This run uses the ASAP7 PDK with modified .lib files. The gates' delay, capacitance and power values were changed, so the results differ from those of the original ASAP7. The other PDK files (.lef, .gds, wire RC) are unchanged.

--- config.mk ---
export PLATFORM = asap7
export DESIGN_NAME = pll_reset_sequencer
export DESIGN_NICKNAME = d
export VERILOG_FILES = /design/src/rtl/pll_reset_sequencer.sv
export SDC_FILE = /design/constraint.sdc
export NUM_CORES = 1
export LEC_CHECK = 0
export BC_NLDM_LIB_FILES = /design/modified/asap7sc7p5t_AO_RVT_FF_nldm_211120.lib /design/modified/asap7sc7p5t_INVBUF_RVT_FF_nldm_220122.lib /design/modified/asap7sc7p5t_OA_RVT_FF_nldm_211120.lib /design/modified/asap7sc7p5t_SIMPLE_RVT_FF_nldm_211120.lib /design/modified/asap7sc7p5t_SEQ_RVT_FF_nldm_220123.lib
export BUFFER_PORTS_ARGS = -buffer_cell BUFx2_ASAP7_75t_R
export CORE_MARGIN = 1
export CORE_UTILIZATION = 30
export CORNER = BC
export DETAILED_ROUTE_END_ITERATION = 10
export SYNTH_ARGS = -nofsm -noshare
export SYNTH_HDL_FRONTEND = slang
export SYNTH_SLANG_ARGS = --single-unit
--- constraint.sdc ---
# times in ps, capacitances in fF
create_clock -name clk -period 180 [get_ports clk]
set_input_delay 18 -clock clk [delete_from_list [all_inputs] [get_ports clk]]
set_output_delay 18 -clock clk [all_outputs]
set_load 1 [all_outputs]
--- src/rtl/pll_reset_sequencer.sv ---
// rtl/pll_reset_sequencer.sv - PLL reset/lock sequencer that gates the system reset release
// Pulses pll_rst, waits for a debounced lock, then releases sys_rst_n; restarts on loss/timeout/request.
module pll_reset_sequencer #(
  parameter int RST_CYCLES    = 16,
  parameter int LOCK_TIMEOUT  = 65535,
  parameter int STABLE_CYCLES = 1024,
  parameter int SYNC_STAGES   = 2,
  parameter int RETRY_W       = 4
) (
  input  logic               clk,
  input  logic               rst_n,
  input  logic               pll_lock,
  input  logic               soft_rst_req,
  input  logic               lock_lost_clr,
  output logic               pll_rst,
  output logic               sys_rst_n,
  output logic               ready,
  output logic               lock_lost,
  output logic [RETRY_W-1:0] retry_cnt
);

  localparam int CNT_MAX_A = (RST_CYCLES > LOCK_TIMEOUT) ? RST_CYCLES : LOCK_TIMEOUT;
  localparam int CNT_MAX   = (CNT_MAX_A > STABLE_CYCLES) ? CNT_MAX_A : STABLE_CYCLES;
  localparam int CW        = (CNT_MAX > 2) ? $clog2(CNT_MAX) : 1;

  localparam logic [CW-1:0] RST_LAST  = CW'(RST_CYCLES - 1);
  localparam logic [CW-1:0] WAIT_LAST = CW'(LOCK_TIMEOUT - 1);
  localparam logic [CW-1:0] STAB_LAST = CW'(STABLE_CYCLES - 1);

  typedef enum logic [1:0] {
    S_RST  = 2'd0,
    S_WAIT = 2'd1,
    S_STAB = 2'd2,
    S_RUN  = 2'd3
  } state_t;

  state_t                   r_state;
  state_t                   w_state_nxt;
  logic [CW-1:0]            r_cnt;
  logic [SYNC_STAGES-1:0]   r_sync;
  logic                     w_lock_s;
  logic                     w_cnt_clr;
  logic                     w_retry_inc;
  logic                     w_lost_set;
  logic                     r_pll_rst;
  logic                     r_sys_rst_n;
  logic                     r_ready;
  logic                     r_lock_lost;
  logic [RETRY_W-1:0]       r_retry_cnt;

  assign w_lock_s = r_sync[SYNC_STAGES-1];

  always_ff @(posedge clk or negedge rst_n) begin
    if (!rst_n) begin
      r_sync <= '0;
    end else begin
      r_sync <= {r_sync[SYNC_STAGES-2:0], pll_lock};
    end
  end

  always_comb begin
    w_state_nxt = r_state;
    w_retry_inc = 1'b0;
    w_lost_set  = 1'b0;
    unique case (r_state)
      S_RST: begin
        if (r_cnt == RST_LAST) w_state_nxt = S_WAIT;
      end
      S_WAIT: begin
        if (w_lock_s) begin
          w_state_nxt = S_STAB;
        end else if (r_cnt == WAIT_LAST) begin
          w_state_nxt = S_RST;
          w_retry_inc = 1'b1;
        end
      end
      S_STAB: begin
        if (!w_lock_s)                w_state_nxt = S_WAIT;
        else if (r_cnt == STAB_LAST)  w_state_nxt = S_RUN;
      end
      S_RUN: begin
        if (!w_lock_s) begin
          w_state_nxt = S_RST;
          w_lost_set  = 1'b1;
        end
      end
      default: w_state_nxt = S_RST;
    endcase
    // A software request overrides everything, including the lock-loss flag and retry count.
    if (soft_rst_req) begin
      w_state_nxt = S_RST;
      w_retry_inc = 1'b0;
      w_lost_set  = 1'b0;
    end
  end

  // Re-requesting while already in S_RST restarts the count, stretching the pll_rst pulse.
  assign w_cnt_clr = (w_state_nxt != r_state) || soft_rst_req;

  always_ff @(posedge clk or negedge rst_n) begin
    if (!rst_n) begin
      r_state     <= S_RST;
      r_cnt       <= '0;
      r_pll_rst   <= 1'b1;
      r_sys_rst_n <= 1'b0;
      r_ready     <= 1'b0;
      r_lock_lost <= 1'b0;
      r_retry_cnt <= '0;
    end else begin
      r_state     <= w_state_nxt;
      r_cnt       <= w_cnt_clr ? '0 : r_cnt + 1'b1;
      r_pll_rst   <= (w_state_nxt == S_RST);
      r_sys_rst_n <= (w_state_nxt == S_RUN);
      r_ready     <= (w_state_nxt == S_RUN);
      if (w_lost_set)         r_lock_lost <= 1'b1;
      else if (lock_lost_clr) r_lock_lost <= 1'b0;
      if (w_retry_inc && (r_retry_cnt != {RETRY_W{1'b1}}))
        r_retry_cnt <= r_retry_cnt + 1'b1;
    end
  end

  assign pll_rst   = r_pll_rst;
  assign sys_rst_n = r_sys_rst_n;
  assign ready     = r_ready;
  assign lock_lost = r_lock_lost;
  assign retry_cnt = r_retry_cnt;

endmodule

--- asap7_excerpts/config.mk ---
# Some lines of asap7/config.mk
# A value set with ?= is a default, which the design's own settings replace.
export DONT_USE_CELLS          = *x1p*_ASAP7* *xp*_ASAP7*
export DONT_USE_CELLS          += SDF* ICG*
export IO_PLACER_H             ?= M4
export IO_PLACER_V             ?= M5
export MIN_ROUTING_LAYER       ?= M2
export MIN_CLK_ROUTING_LAYER   ?= M4
export MAX_ROUTING_LAYER       ?= M7
--- asap7_excerpts/tech.lef ---
# Some lines of asap7/lef/asap7_tech_1x_201209.lef
LAYER M1
  TYPE ROUTING ;
  DIRECTION VERTICAL ;
  PITCH 0.036 ;
  WIDTH 0.018 ;
END M1
LAYER M2
  TYPE ROUTING ;
  DIRECTION HORIZONTAL ;
  WIDTH 0.018 ;
  PITCH 0.045 0.036 ;
END M2
LAYER M3
  TYPE ROUTING ;
  DIRECTION VERTICAL ;
  PITCH 0.036 ;
  WIDTH 0.018 ;
END M3
LAYER M4
  TYPE ROUTING ;
  DIRECTION HORIZONTAL ;
  PITCH 0.048 ;
  WIDTH 0.024 ;
END M4
LAYER M5
  TYPE ROUTING ;
  DIRECTION VERTICAL ;
  PITCH 0.048 ;
  WIDTH 0.024 ;
END M5
LAYER M6
  TYPE ROUTING ;
  DIRECTION HORIZONTAL ;
  PITCH 0.064 ;
  WIDTH 0.032 ;
END M6
LAYER M7
  TYPE ROUTING ;
  DIRECTION VERTICAL ;
  PITCH 0.064 ;
  WIDTH 0.032 ;
  TYPE ROUTING ;
  DIRECTION VERTICAL ;
END M7
# Some lines of asap7/lef/asap7sc7p5t_28_R_1x_220121a.lef
SITE asap7sc7p5t
  CLASS CORE ;
  SIZE 0.054 BY 0.270 ;
END asap7sc7p5t
--- asap7_excerpts/setRC.tcl ---
# Some lines of asap7/setRC.tcl
# kohm/um and fF/um, for estimates until the routed wires are extracted.
set_layer_rc -layer M2 -resistance 4.62311E-02 -capacitance 1.84542E-01
set_layer_rc -layer M3 -resistance 3.63251E-02 -capacitance 1.53955E-01
set_layer_rc -layer M4 -resistance 2.03083E-02 -capacitance 1.89434E-01
set_layer_rc -layer M5 -resistance 1.93005E-02 -capacitance 1.71593E-01
set_layer_rc -layer M6 -resistance 1.18619E-02 -capacitance 1.76146E-01
set_layer_rc -layer M7 -resistance 1.25311E-02 -capacitance 1.47030E-01
set_wire_rc -signal -resistance 3.23151E-02 -capacitance 1.73323E-01
set_wire_rc -clock -resistance 5.13971E-02 -capacitance 1.44549E-01
--- asap7_excerpts/modified/cells.lib ---
/* modified .lib (not the original values) */
/* Excerpt of the modified library that the flow read. Cells: for some kinds of gate, the type with
   the most total area after synthesis (run 1). It also covers part of the worst setup path after
   layout (run 1). Some of that path's arcs have their delay table, with only the index points near
   the path's slews and loads. Further tables are examples, with their first few index points only.
   All files have the units and conditions of the first. Other cells, attributes and tables are
   omitted. */
/* /design/modified/asap7sc7p5t_AO_RVT_FF_nldm_211120.lib (modified) */
library (asap7sc7p5t_AO_RVT_FF_nldm_211120) {
  delay_model : table_lookup;
  capacitive_load_unit (1,ff);
  leakage_power_unit : "1pW";
  time_unit : "1ps";
  voltage_unit : "1V";
  nom_voltage : 0.77;
  lu_table_template (delay_template_7x7_x1) {
    variable_1 : input_net_transition;
    variable_2 : total_output_net_capacitance;
  }
  cell (AO21x2_ASAP7_75t_R) {
    area : 0.10206;
    pin (Y) {
      direction : output;
      function : "(A1 * A2) + (B)";
      timing () {
        related_pin : "A1";
        timing_sense : positive_unate;
        timing_type : combinational;
        cell_fall (delay_template_7x7_x1) {
          index_1 ("5, 10");
          index_2 ("11.52, 23.04");
          values ( \
            "28.7918, 41.2971", \
            "30.1067, 42.6185" \
          );
        }
      }
    }
    pin (A1) {
      direction : input;
      capacitance : 0.508101;
    }
    pin (A2) {
      direction : input;
      capacitance : 0.521158;
    }
    pin (B) {
      direction : input;
      capacitance : 0.521365;
    }
  }
  cell (AOI21x1_ASAP7_75t_R) {
    area : 0.11664;
    leakage_power () {
      value : 121.997;
    }
    pin (Y) {
      direction : output;
      function : "(!A1 * !B) + (!A2 * !B)";
    }
    pin (A1) {
      direction : input;
      capacitance : 1.01663;
    }
    pin (A2) {
      direction : input;
      capacitance : 0.893611;
    }
    pin (B) {
      direction : input;
      capacitance : 1.01813;
    }
  }
}
/* /design/modified/asap7sc7p5t_INVBUF_RVT_FF_nldm_220122.lib (modified) */
library (asap7sc7p5t_INVBUF_RVT_FF_nldm_211120) {
  lu_table_template (delay_template_7x7_x1) {
    variable_1 : input_net_transition;
    variable_2 : total_output_net_capacitance;
  }
  cell (BUFx6f_ASAP7_75t_R) {
    area : 0.1458;
    leakage_power () {
      value : 258.321;
    }
    pin (Y) {
      direction : output;
      function : "A";
      timing () {
        related_pin : "A";
        timing_sense : positive_unate;
        timing_type : combinational;
        cell_rise (delay_template_7x7_x1) {
          index_1 ("5, 10");
          index_2 ("2.88, 5.76, 11.52");
          values ( \
            "10.5088, 12.1056, 14.8669", \
            "11.9899, 13.5786, 16.3159" \
          );
        }
      }
    }
    pin (A) {
      direction : input;
      capacitance : 1.47981;
    }
  }
  cell (INVx1_ASAP7_75t_R) {
    area : 0.04374;
    leakage_power () {
      value : 43.0534;
    }
    pin (Y) {
      direction : output;
      function : "!A";
      timing () {
        related_pin : "A";
        timing_sense : negative_unate;
        timing_type : combinational;
        cell_rise (delay_template_7x7_x1) {
          index_1 ("5, 10");
          index_2 ("0.72, 1.44");
          values ( \
            "2.98587, 4.12121", \
            "3.83558, 5.088" \
          );
        }
      }
    }
    pin (A) {
      direction : input;
      capacitance : 0.642693;
    }
  }
}
/* /design/modified/asap7sc7p5t_OA_RVT_FF_nldm_211120.lib (modified) */
library (asap7sc7p5t_OA_RVT_FF_nldm_211120) {
  lu_table_template (delay_template_7x7_x1) {
    variable_1 : input_net_transition;
    variable_2 : total_output_net_capacitance;
  }
  power_lut_template (power_template_7x7_x1) {
    variable_1 : input_transition_time;
    variable_2 : total_output_net_capacitance;
  }
  cell (OA211x2_ASAP7_75t_R) {
    area : 0.11664;
    pin (Y) {
      direction : output;
      function : "(A1 * B * C) + (A2 * B * C)";
      timing () {
        related_pin : "A2";
        timing_sense : positive_unate;
        timing_type : combinational;
        cell_fall (delay_template_7x7_x1) {
          index_1 ("10, 20, 40");
          index_2 ("1.44, 2.88");
          values ( \
            "17.197, 19.2308", \
            "19.4302, 21.4643", \
            "23.546, 25.5634" \
          );
        }
      }
    }
    pin (A1) {
      direction : input;
      capacitance : 0.557401;
    }
    pin (A2) {
      direction : input;
      capacitance : 0.587532;
    }
    pin (B) {
      direction : input;
      capacitance : 0.450128;
    }
    pin (C) {
      direction : input;
      capacitance : 0.460679;
    }
  }
  cell (OA21x2_ASAP7_75t_R) {
    area : 0.10206;
    leakage_power () {
      value : 87.6108;
    }
    pin (Y) {
      direction : output;
      function : "(A1 * B) + (A2 * B)";
      internal_power () {
        related_pin : "B";
        when : "(!A1 * A2)";
        rise_power (power_template_7x7_x1) {
          index_1 ("5, 10, 20");
          index_2 ("1.44, 2.88");
          values ( \
            "0.141504, 0.148052", \
            "0.137659, 0.143773", \
            "0.134559, 0.138934" \
          );
        }
      }
    }
    pin (A1) {
      direction : input;
      capacitance : 0.636908;
    }
    pin (A2) {
      direction : input;
      capacitance : 0.667945;
    }
    pin (B) {
      direction : input;
      capacitance : 0.655411;
    }
  }
}
/* /design/modified/asap7sc7p5t_SIMPLE_RVT_FF_nldm_211120.lib (modified) */
library (asap7sc7p5t_SIMPLE_RVT_FF_nldm_250407) {
  lu_table_template (delay_template_7x7) {
    variable_1 : input_net_transition;
    variable_2 : total_output_net_capacitance;
  }
  power_lut_template (power_template_7x7) {
    variable_1 : input_transition_time;
    variable_2 : total_output_net_capacitance;
  }
  cell (AND3x1_ASAP7_75t_R) {
    area : 0.08748;
    cell_leakage_power : 101.882;
    leakage_power () {
      value : 101.882;
    }
    pin (Y) {
      direction : output;
      function : "(A * B * C)";
      timing () {
        related_pin : "A";
        timing_sense : positive_unate;
        timing_type : combinational;
        cell_rise (delay_template_7x7) {
          index_1 ("5, 10, 20");
          index_2 ("0.72, 1.44");
          values ( \
            "8.65858, 10.0658", \
            "9.34886, 10.7483", \
            "10.7172, 12.1239" \
          );
        }
      }
    }
    pin (A) {
      direction : input;
      capacitance : 0.535724;
    }
    pin (B) {
      direction : input;
      capacitance : 0.502207;
    }
    pin (C) {
      direction : input;
      capacitance : 0.529242;
    }
  }
  cell (NAND2x1_ASAP7_75t_R) {
    area : 0.08748;
    cell_leakage_power : 59.1485;
    leakage_power () {
      value : 59.1485;
    }
    pin (Y) {
      direction : output;
      function : "(!A) + (!B)";
      timing () {
        related_pin : "A";
        timing_sense : negative_unate;
        timing_type : combinational;
        cell_rise (delay_template_7x7) {
          index_1 ("5, 10, 20");
          index_2 ("0.72, 1.44, 2.88");
          values ( \
            "7.67739, 9.65963, 13.5128", \
            "9.30004, 11.2941, 15.1735", \
            "12.1714, 14.544, 18.5764" \
          );
        }
      }
    }
    pin (A) {
      direction : input;
      capacitance : 0.863184;
    }
    pin (B) {
      direction : input;
      capacitance : 0.86444;
    }
  }
  cell (NOR3x1_ASAP7_75t_R) {
    area : 0.16038;
    cell_leakage_power : 73.6998;
    leakage_power () {
      value : 73.6998;
    }
    pin (Y) {
      direction : output;
      function : "(!A * !B * !C)";
      timing () {
        related_pin : "A";
        timing_sense : negative_unate;
        timing_type : combinational;
        cell_rise (delay_template_7x7) {
          index_1 ("5, 10, 20");
          index_2 ("0.72, 1.44");
          values ( \
            "5.50124, 7.19383", \
            "6.61854, 8.3338", \
            "8.03013, 10.2881" \
          );
        }
      }
    }
    pin (A) {
      direction : input;
      capacitance : 1.263;
    }
    pin (B) {
      direction : input;
      capacitance : 1.22891;
    }
    pin (C) {
      direction : input;
      capacitance : 1.19434;
    }
  }
  cell (OR4x1_ASAP7_75t_R) {
    area : 0.10206;
    cell_leakage_power : 106.533;
    leakage_power () {
      value : 106.533;
    }
    pin (Y) {
      direction : output;
      function : "(A) + (B) + (C) + (D)";
      timing () {
        related_pin : "D";
        timing_sense : positive_unate;
        timing_type : combinational;
        cell_fall (delay_template_7x7) {
          index_1 ("20, 40, 80");
          index_2 ("5.76, 11.52");
          values ( \
            "22.0689, 29.2768", \
            "23.3812, 30.5973", \
            "25.3068, 32.6393" \
          );
        }
      }
    }
    pin (A) {
      direction : input;
      capacitance : 0.505836;
    }
    pin (B) {
      direction : input;
      capacitance : 0.472507;
    }
    pin (C) {
      direction : input;
      capacitance : 0.471497;
    }
    pin (D) {
      direction : input;
      capacitance : 0.485441;
    }
  }
  cell (TIEHIx1_ASAP7_75t_R) {
    area : 0.04374;
    cell_leakage_power : 0.925385;
    leakage_power () {
      value : 0.925385;
    }
    pin (H) {
      direction : output;
      function : "1";
    }
  }
  cell (XOR2x2_ASAP7_75t_R) {
    area : 0.16038;
    cell_leakage_power : 184.532;
    leakage_power () {
      value : 184.532;
    }
    pin (Y) {
      direction : output;
      function : "(A * !B) + (!A * B)";
      timing () {
        related_pin : "A";
        timing_sense : non_unate;
        timing_type : combinational;
        cell_rise (delay_template_7x7) {
          index_1 ("5, 10, 20");
          index_2 ("1.44, 2.88");
          values ( \
            "12.2049, 13.5708", \
            "12.9801, 14.3483", \
            "14.3284, 15.6977" \
          );
        }
      }
      internal_power () {
        related_pin : "B";
        rise_power (power_template_7x7) {
          index_1 ("5, 10");
          index_2 ("1.44, 2.88");
          values ( \
            "1.08954, 1.10092", \
            "1.07922, 1.0929" \
          );
        }
      }
    }
    pin (A) {
      direction : input;
      capacitance : 0.906202;
    }
    pin (B) {
      direction : input;
      capacitance : 0.984383;
    }
  }
}
/* /design/modified/asap7sc7p5t_SEQ_RVT_FF_nldm_220123.lib (modified) */
library (asap7sc7p5t_SEQ_RVT_FF_nldm_220123) {
  lu_table_template (delay_template_7x7) {
    variable_1 : input_net_transition;
    variable_2 : total_output_net_capacitance;
  }
  power_lut_template (passive_power_template_7x1) {
    variable_1 : input_transition_time;
  }
  cell (DFFASRHQNx1_ASAP7_75t_R) {
    area : 0.37908;
    leakage_power () {
      value : 169.697;
    }
    pin (QN) {
      direction : output;
      function : "IQN";
      timing () {
        related_pin : "CLK";
        timing_sense : non_unate;
        timing_type : rising_edge;
        cell_fall (delay_template_7x7) {
          index_1 ("20, 40");
          index_2 ("2.88, 5.76, 11.52");
          values ( \
            "29.1265, 34.6161, 43.4696", \
            "31.4849, 36.979, 45.8379" \
          );
        }
      }
    }
    pin (CLK) {
      direction : input;
      capacitance : 0.457868;
      internal_power () {
        when : "(!D * !RESETN * !SETN * !QN)";
        rise_power (passive_power_template_7x1) {
          index_1 ("5, 10");
          values ( \
            "0.270945, 0.267025" \
          );
        }
      }
    }
    pin (D) {
      direction : input;
      capacitance : 0.56732;
    }
    pin (RESETN) {
      direction : input;
      capacitance : 0.730647;
    }
    pin (SETN) {
      direction : input;
      capacitance : 1.05966;
    }
    ff (IQN,IQNN) {
      clear : "!SETN";
      clocked_on : "CLK";
      next_state : "!D";
      preset : "!RESETN";
    }
  }
}
(results with the modified .lib)
# Cells and area after synthesis (run 1), for the excerpt's cell types
# cell n area_um2
set synth_cells_by_type {}
lappend synth_cells_by_type {DFFASRHQNx1 27 10.235}
lappend synth_cells_by_type {OA21x2 14 1.429}
lappend synth_cells_by_type {XOR2x2 7 1.123}
lappend synth_cells_by_type {OA211x2 9 1.050}
lappend synth_cells_by_type {INVx1 15 0.656}
lappend synth_cells_by_type {NAND2x1 7 0.612}
lappend synth_cells_by_type {OR4x1 6 0.612}
lappend synth_cells_by_type {NOR3x1 2 0.321}
lappend synth_cells_by_type {BUFx6f 2 0.292}
lappend synth_cells_by_type {AOI21x1 2 0.233}
lappend synth_cells_by_type {AND3x1 2 0.175}
lappend synth_cells_by_type {AO21x2 1 0.102}
lappend synth_cells_by_type {TIEHIx1 1 0.044}
lappend synth_cells_by_type {{other types (14)} 38 4.097}
lappend synth_cells_by_type {total 133 20.981}

# Worst setup path after layout (run 1), arc by arc
# Extracted parasitics: loads include the wires, and delays are computed at the effective capacitance, not at the whole load.
dict set report layout_launch {
  path_kind {flip-flop to flip-flop}
  launch_clk_at_ps 34.7
}
# cell arc edges wire_delay_in_ps input_slew_ps load_cap_fF arc_delay_ps out_arrival_ps
set layout_arcs {}
lappend layout_arcs {DFFASRHQNx1 {CLK to QN} {rise to fall} 0.0 29.7 4.74 33.7 68.4}
lappend layout_arcs {OR4x1 {D to Y} {fall to fall} 0.3 21.7 6.00 21.9 90.6}
lappend layout_arcs {OR4x2 {D to Y} {fall to fall} 1.1 19.6 2.70 18.6 110.3}
lappend layout_arcs {OA21x2 {A2 to Y} {fall to fall} 0.2 8.0 1.23 12.7 123.2}
lappend layout_arcs {AO21x2 {A1 to Y} {fall to fall} 0.0 5.5 12.67 29.1 152.3}
lappend layout_arcs {OA211x2 {A2 to Y} {fall to fall} 2.8 35.6 0.60 21.4 176.5}
dict set report layout_path_end {
  arrival_ps 176.5
  required_ps 213.2
  setup_slack_ps 36.7
}

(results with the modified .lib)
==> results of run 1 <==
-- cell usage in the layout, fill, tap and decap left out, types with 3 or more instances in the layout --
master,instances
OAI21x1,8
NAND2x1,7
INVx1,15
OA21x2,14
DFFASRHQNx1,27
OR2x2,3
OR4x2,3
XOR2x2,7
OR4x1,6
BUFx2,21
NOR2x1,3
OA211x2,9
TIEHIx1,27
OR3x1,5
-- worst max-delay path by stage --
stage / to / depth (start not counted)
4_1_cts: r_cnt[14] / 5
2_1_floorplan: r_cnt[12] / 7
5_1_grt: r_cnt[14] / 5
6_report: r_cnt[14] / 5
3_5_place_dp: r_cnt[3] / 5
3_3_place_gp: r_cnt[2] / 5
-- registers in the layout (all words and copies together) (netlist names) --
name,count
r_state,2
lock_lost,1
pll_rst,1
retry_cnt,4
r_sync,2
r_cnt,16
ready,1
-- report_power, final --
group          switching [W]  internal, W  total [W]
Clock              0.0000643    0.0000189  0.0000831
Combinational      0.0000174   0.00000959  0.0000270
Sequential        0.00000602     0.000117   0.000123
Total              0.0000876     0.000146   0.000233
-- worst reg2reg max path: stages (launching register included) --
cell and delay, ps:
DFFASRHQNx1 34, OR4x1 22, OR4x2 20, OA21x2 13, AO21x2 29, OA211x2 24
-- what timing repair did --
action                    4_1_cts  5_1_grt
hold endpoints to repair        2        0
hold buffers                    5        0
setup buffers                   0        0
resized for setup               0        0
-- stage by stage --
step                      utilization, %  instances  power [W]  cell area [um2]  worst slack [ps]
after global placement              36.0        226   0.000153             24.2              42.2
after global routing                36.9        235   0.000244             24.9              33.3
final                               36.9        235   0.000233             24.9              36.7
after CTS                           36.9        235   0.000235             24.9              38.1
after floorplan                        -        159   0.000145             22.1              37.3
after detailed placement            36.0        226   0.000153             24.2              41.0
-- area by class of cell --
type	count	area share, %
Clock buffer	4	1.17
Inverter	15	2.64
Multi-Input combinational cell	85	38.3
Sequential cell	27	41.1
Tap cell	60	7.03
Tie cell	27	4.75
Timing Repair Buffer	17	4.98
-- logic make-up after synthesis --
| family | Yosys count | synth area share (%) |
|---|---|---|
| compound gates | 37 | 19.4 |
| other cells | 1 | 0.208 |
| flops | 27 | 48.8 |
| simple gates | 40 | 19.9 |
| xor+xnor | 8 | 6.12 |
| buf+inv | 20 | 5.56 |
-- layer usage --
metal | up-vias | GRT usage, %
M1 | 520 | -
M2 | 765 | 9.84
M3 | 39 | 6.51
M4 | 11 | 0.967
M5 | 0 | 1.59
M6 | 0 | 0
M7 | - | 0
==> results by group, run 1 <==
Status
  – Status: finished clean

Drt
  – DR WL M4: 14 um
  – DRT M2 WL: 147 um
  – DRC: 0
  – Top Layer Used: M5
  – Routed via count: 1335
  – Remaining antenna violation count: 0
  – Total wire length: 315 um
  – Via density: between 5 and 6
  – Drt wl/cell: approximately 1.3 um
  – M3 Wirelength: 143 um
  – DRT iter0 DRCs: 33
  – TritonRoute pass-1 iters: 2

Critical path
  – Worst setup path class: reg2reg
  – Cell family with most CP delay: compound AO/OA/AOI/OAI gates
  – CP startpoint: r_cnt[0]
  – Slowest stage delay, CP: roughly 34 ps
  – Setup crit start kind: flop
  – Reg2reg path depth: 5
  – CP Buf/Inv Count: 0
  – R2R Setup Slk: ~37 ps
  – Critical Path, Cell by Cell: OR4x1 -> OR4x2 -> OA21x2 -> AO21x2 -> OA211x2
  – WP data required: 213 ps
  – Worst Path Arrival: 177 ps
  – Worst path slowest cell: DFFASRHQNx1
  – Worst setup EP type: flop
  – Reg-to-Reg End: r_cnt[14]
  – RR Startpoint: r_cnt[0]
  – Peak fanout along the critical path: 16

Floorplan
  – Io pins: 13
  – Die Wd: 10.4 um
  – DIE AREA: 107 um2
  – Die Span Y: 10.4 um
  – Core area: 67.4 um2
  – FP Rows: 30
  – Initial core utilization: around 31%

Timing
  – RSZ-0062 raised after global routing: false
  – Fin. max-slew vios: 0
  – Slew HR: 75.3%
  – Final Hold Slack: 2.01 ps
  – FMAX: 6980 MHz
  – Crit path time final: between 100 and 150 ps
  – Final hold violation count: 0
  – Worst clock skew: 2.98 ps
  – Final period util: 79.6%
  – Final setup viols: 0
  – Setup TNS: 0 ps
  – Worst-Margin Slew: a little under 80 ps

Synthesis
  – Ys flop type: DFFASRHQNx1
  – Cell with the most instances after synthesis: DFFASRHQNx1
  – Post-synth top area share: 48.8%
  – Synth warnings: 1
  – Post-synth top cells: 27 x DFFASRHQNx1, 15 x INVx1, 14 x OA21x2
  – Post-synth top area cell: DFFASRHQNx1
  – Post-Syn Area: 21.0 um2
  – Yosys reg bits: 27
  – Synth Area per Inst: 0.158 um2
  – Synth Instances: 133
  – Distinct cells, synth: 27
  – Register area share after synthesis: 48.8%
  – Synth async-reset ratio: 100%
  – Top cells by area, synth: DFFASRHQNx1 49%, OA21x2 6.8%, XOR2x2 5.4%

Final layout
  – Fill count: 348
  – Register area: 10.2 um2
  – Ant. Diodes: 0
  – Share of post-route cells with drive strength above 1: around 37%
  – Final Net Count: 181
  – Area of the multi-input gates: 9.54 um2
  – P&R area growth vs syn: 18.6%

GRT
  – Largest net degree at the start of global routing: 28
  – Congestion Overflow GR: 0
  – Total GRT Usage: about 3.8%
  – Global-route wire length before repair: 547 um
  – Vias in the first global route: roughly 1200

Clock tree
  – CTS Buffer Depth: 2
  – CTS sink count: 27
  – CTS buffer count: 3
  – Skew-Pair Late Insertion Delay: 35 ps
  – CTS Root Cell: BUFx2
  – Reg clk slew, reported paths: 30 ps
  – H-tree depth: 1
  – CTS tree: done

Place
  – Port bufs: 12
  – Post-DP HPWL: 221 um
  – GPL Wtd Cong: 0.517

Power and ir drop
  – PwrDens: 9380 mW/mm2
  – Leak: ~13 nW
  – Max VDD drop: 2.65 mV

Run
  – MaxCap Viol Count: 0

Min path
  – Hold crit path type: in2async
Power figures use the tool's default switching activity.
==> inputs of run 2 (changes only) <==
--- a/config.mk
+++ b/config.mk
@@ -5,6 +5,7 @@
 export SDC_FILE = /design/constraint.sdc
 export NUM_CORES = 1
 export LEC_CHECK = 0
+export ABC_AREA = 1
 export BC_NLDM_LIB_FILES = /design/modified/asap7sc7p5t_AO_RVT_FF_nldm_211120.lib /design/modified/asap7sc7p5t_INVBUF_RVT_FF_nldm_220122.lib /design/modified/asap7sc7p5t_OA_RVT_FF_nldm_211120.lib /design/modified/asap7sc7p5t_SIMPLE_RVT_FF_nldm_211120.lib /design/modified/asap7sc7p5t_SEQ_RVT_FF_nldm_220123.lib
 export BUFFER_PORTS_ARGS = -buffer_cell BUFx2_ASAP7_75t_R
 export CORE_MARGIN = 1
==> constraint.sdc (replaced) <==
# times in ps, capacitances in fF
create_clock -name clk -period 150 [get_ports clk]
set_input_delay 15 -clock clk [delete_from_list [all_inputs] [get_ports clk]]
set_output_delay 15 -clock clk [all_outputs]
set_load 1 [all_outputs]
(results with the modified .lib)
==> run 2 against run 1 <==
Effect of this change: synthesized cell count is 17% higher; non-clock buffer count is 1 higher; sequential share of layout area is 3.1 points lower; maximum frequency rose by 15%; via count down 1.3%; highest routed layer unchanged; final cell count rose by 11%; largest power group unchanged; flip-flop and latch count unchanged.
==> results by group, run 2 <==
Status
  – Status: finished clean

GRT
  – Total GRT Usage: between 3 and 4%
  – Largest net degree at the start of global routing: 28
  – Congestion Overflow GR: 0
  – Vias in the first global route: 1227
  – Global-route wire length before repair: between 500 and 600 um

Timing
  – Worst-Margin Slew: 79.2 ps
  – Final period util: 82.9%
  – Final setup viols: 0
  – Fin. max-slew vios: 0
  – FMAX: 8050 MHz
  – Worst clock skew: approximately 3.2 ps
  – Crit path time final: 124 ps
  – Final hold violation count: 0
  – RSZ-0062 raised after global routing: false
  – Setup WS post-layout: 25.7 ps
  – Setup TNS: 0 ps
  – Slew HR: 75.2%

Synthesis
  – Synth Instances: between 150 and 200
  – Synth async-reset ratio: 100%
  – Yosys reg bits: 27
  – Post-Syn Area: 22.7 um2
  – Ys flop type: DFFASRHQNx1
  – Synth Area per Inst: between 0.1 and 0.15 um2
  – Post-synth top area cell: DFFASRHQNx1
  – Register area share after synthesis: 45.2%
  – Synth warnings: 1
  – Distinct cells, synth: 23
  – Post-synth top area share: 45.2%
  – Cell with the most instances after synthesis: DFFASRHQNx1
  – Post-synth top cells: 27 x DFFASRHQNx1, 18 x AND2x2, 18 x INVx1
  – Top cells by area, synth: DFFASRHQNx1 45%, AND2x2 6.9%, XOR2x2 6.4%

Drt
  – Routed via count: ~1300
  – DRC: 0
  – Drt wl/cell: around 1.2 um
  – Via density: 5.03
  – Total wire length: 320 um
  – TritonRoute pass-1 iters: 3
  – Remaining antenna violation count: 0
  – DRT iter0 DRCs: 9

Place
  – Placed cells: 252
  – Pre-CTS setup slack: slightly below 30 ps
  – Port bufs: 12
  – Post-DP HPWL: between 200 and 250 um
  – GPL Wtd Cong: 0.557

Floorplan
  – Core area: slightly above 70 um2
  – Initial core utilization: a little under a third
  – Die Wd: between 10 and 15 um
  – DIE AREA: 114 um2
  – Die Span Y: 10.7 um
  – FP Rows: 31
  – Io pins: 13

Critical path
  – Worst path slowest cell: DFFASRHQNx1
  – Critical Path, Cell by Cell: OR2x2 -> OR2x2 -> OR2x6 -> OAI21x1 -> AND2x2 -> OAI21x1 -> XOR2x2 -> AND3x2
  – Worst setup path class: reg2reg
  – Setup crit start kind: flop
  – Peak fanout along the critical path: 16
  – WP data required: 179 ps
  – Worst setup EP type: flop
  – Slowest stage delay, CP: 33 ps
  – Worst Path Arrival: about 150 ps

Clock tree
  – CTS Buffer Depth: 2
  – CTS Root Cell: BUFx2
  – Skew-Pair Late Insertion Delay: 35 ps
  – H-tree depth: 1
  – Post-CTS setup buffer count: 0
  – Reg clk slew, reported paths: 28 ps
  – CTS buffer count: 3
  – CTS tree: done
  – CTS sink count: 27

Final layout
  – Most frequent cells in the layout: 27 x DFFASRHQNx1, 27 x TIEHIx1, 22 x BUFx2
  – Ant. Diodes: 0
  – Share of post-route cells with drive strength above 1: 40.5%
  – P&R area growth vs syn: 18.8%
  – Final Net Count: 206
  – Largest register by flop count: r_cnt
  – Fin cells: roughly 260
  – Max reg flops: 16

Min path
  – Hold crit path type: in2reg

Power and ir drop
  – Max VDD drop: around 2.8 mV
  – Leak: 16.8 nW
  – Total power: between 0.0002 and 0.0003 W
  – PwrDens: ~9900 mW/mm2

Run
  – MaxCap Viol Count: 0
## run 2: cell count changes in the layout (fill, tap and decap cells not counted), sizes merged, moves of 7 or more
cell   before  now
OA211       9    0
NOR2        3   15
OA21       14    4
AND2        0   22
AND3        2   24
OR4         9    0
OR3         7    0
## run 2: area by class of cell
class	count	area, um2
clock buffer	4	0.292
fill	383	45.4
inverter	18	0.787
multi-input combinational	106	11.3
sequential	27	10.2
tap	62	1.81
tie	27	1.18
timing repair buffer	18	1.31
## run 2: critical path, delay by kind of cell (launching register included)
family / cells / cell delay [ps]
simple gates: 5 / 51
flops: 1 / 33
xor+xnor: 1 / 19
compound gates: 2 / 11
## run 2: per-layer routing
layer  wire [um]  GRT usage (%)  up-vias
M1             -              -      549
M4            20           1.62        8
M3           151           7.19       39
M5             9           1.20        0
M2           137           8.74      721
M6             0              0        0
M7             0              0        -
## run 2: per-stage QoR
step	util, %	hold WS (ps)	area (um2)
final	37.2	4.00	26.9
after global routing	37.2	2.27	26.9
after CTS	37.2	2.67	26.9
after detailed placement	36.2	17.0	26.2
after global placement	36.2	17.0	26.2
after floorplan	-	0.299	23.8
## run 2: cell families (layout without fill, tap and decap cells)
family | Yosys count | count (layout) | synth area share, %
and+or+nand+nor | 79 | 79 | 33.5
DFF | 27 | 27 | 45.2
buffers and inverters | 21 | 40 | 4.76
xor gates and xnor gates | 14 | 14 | 9.91
AOI/OAI and AO/OA | 13 | 13 | 6.44
other | 1 | 27 | 0.193
## run 2: path summary, 6_finish.rpt
path	from	to	slack, ps	cells past startpoint
min in group asynchronous	rst_n	retry_cnt[2]	10	2
hold / removal	pll_lock	r_sync[0]	4	3
hold reg to reg	r_sync[0]	r_sync[1]	17	1
setup reg to reg	r_cnt[2]	r_cnt[13]	26	8
setup / recovery	r_cnt[2]	r_cnt[13]	26	8
max in group asynchronous	rst_n	pll_rst	116	2
## run 2: timing repair
action | 4_1_cts | 5_1_grt
endpoints found under the hold margin | 6 | 0
hold buffers | 6 | 0
gates resized for setup | 0 | 0
## run 2: power by group
part	switching (W)	leakage [nW]	internal, W
Combinational	0.0000210	14.2	0.0000110
Sequential	0.00000462	2.49	0.000133
Clock	0.0000744	0.172	0.0000226
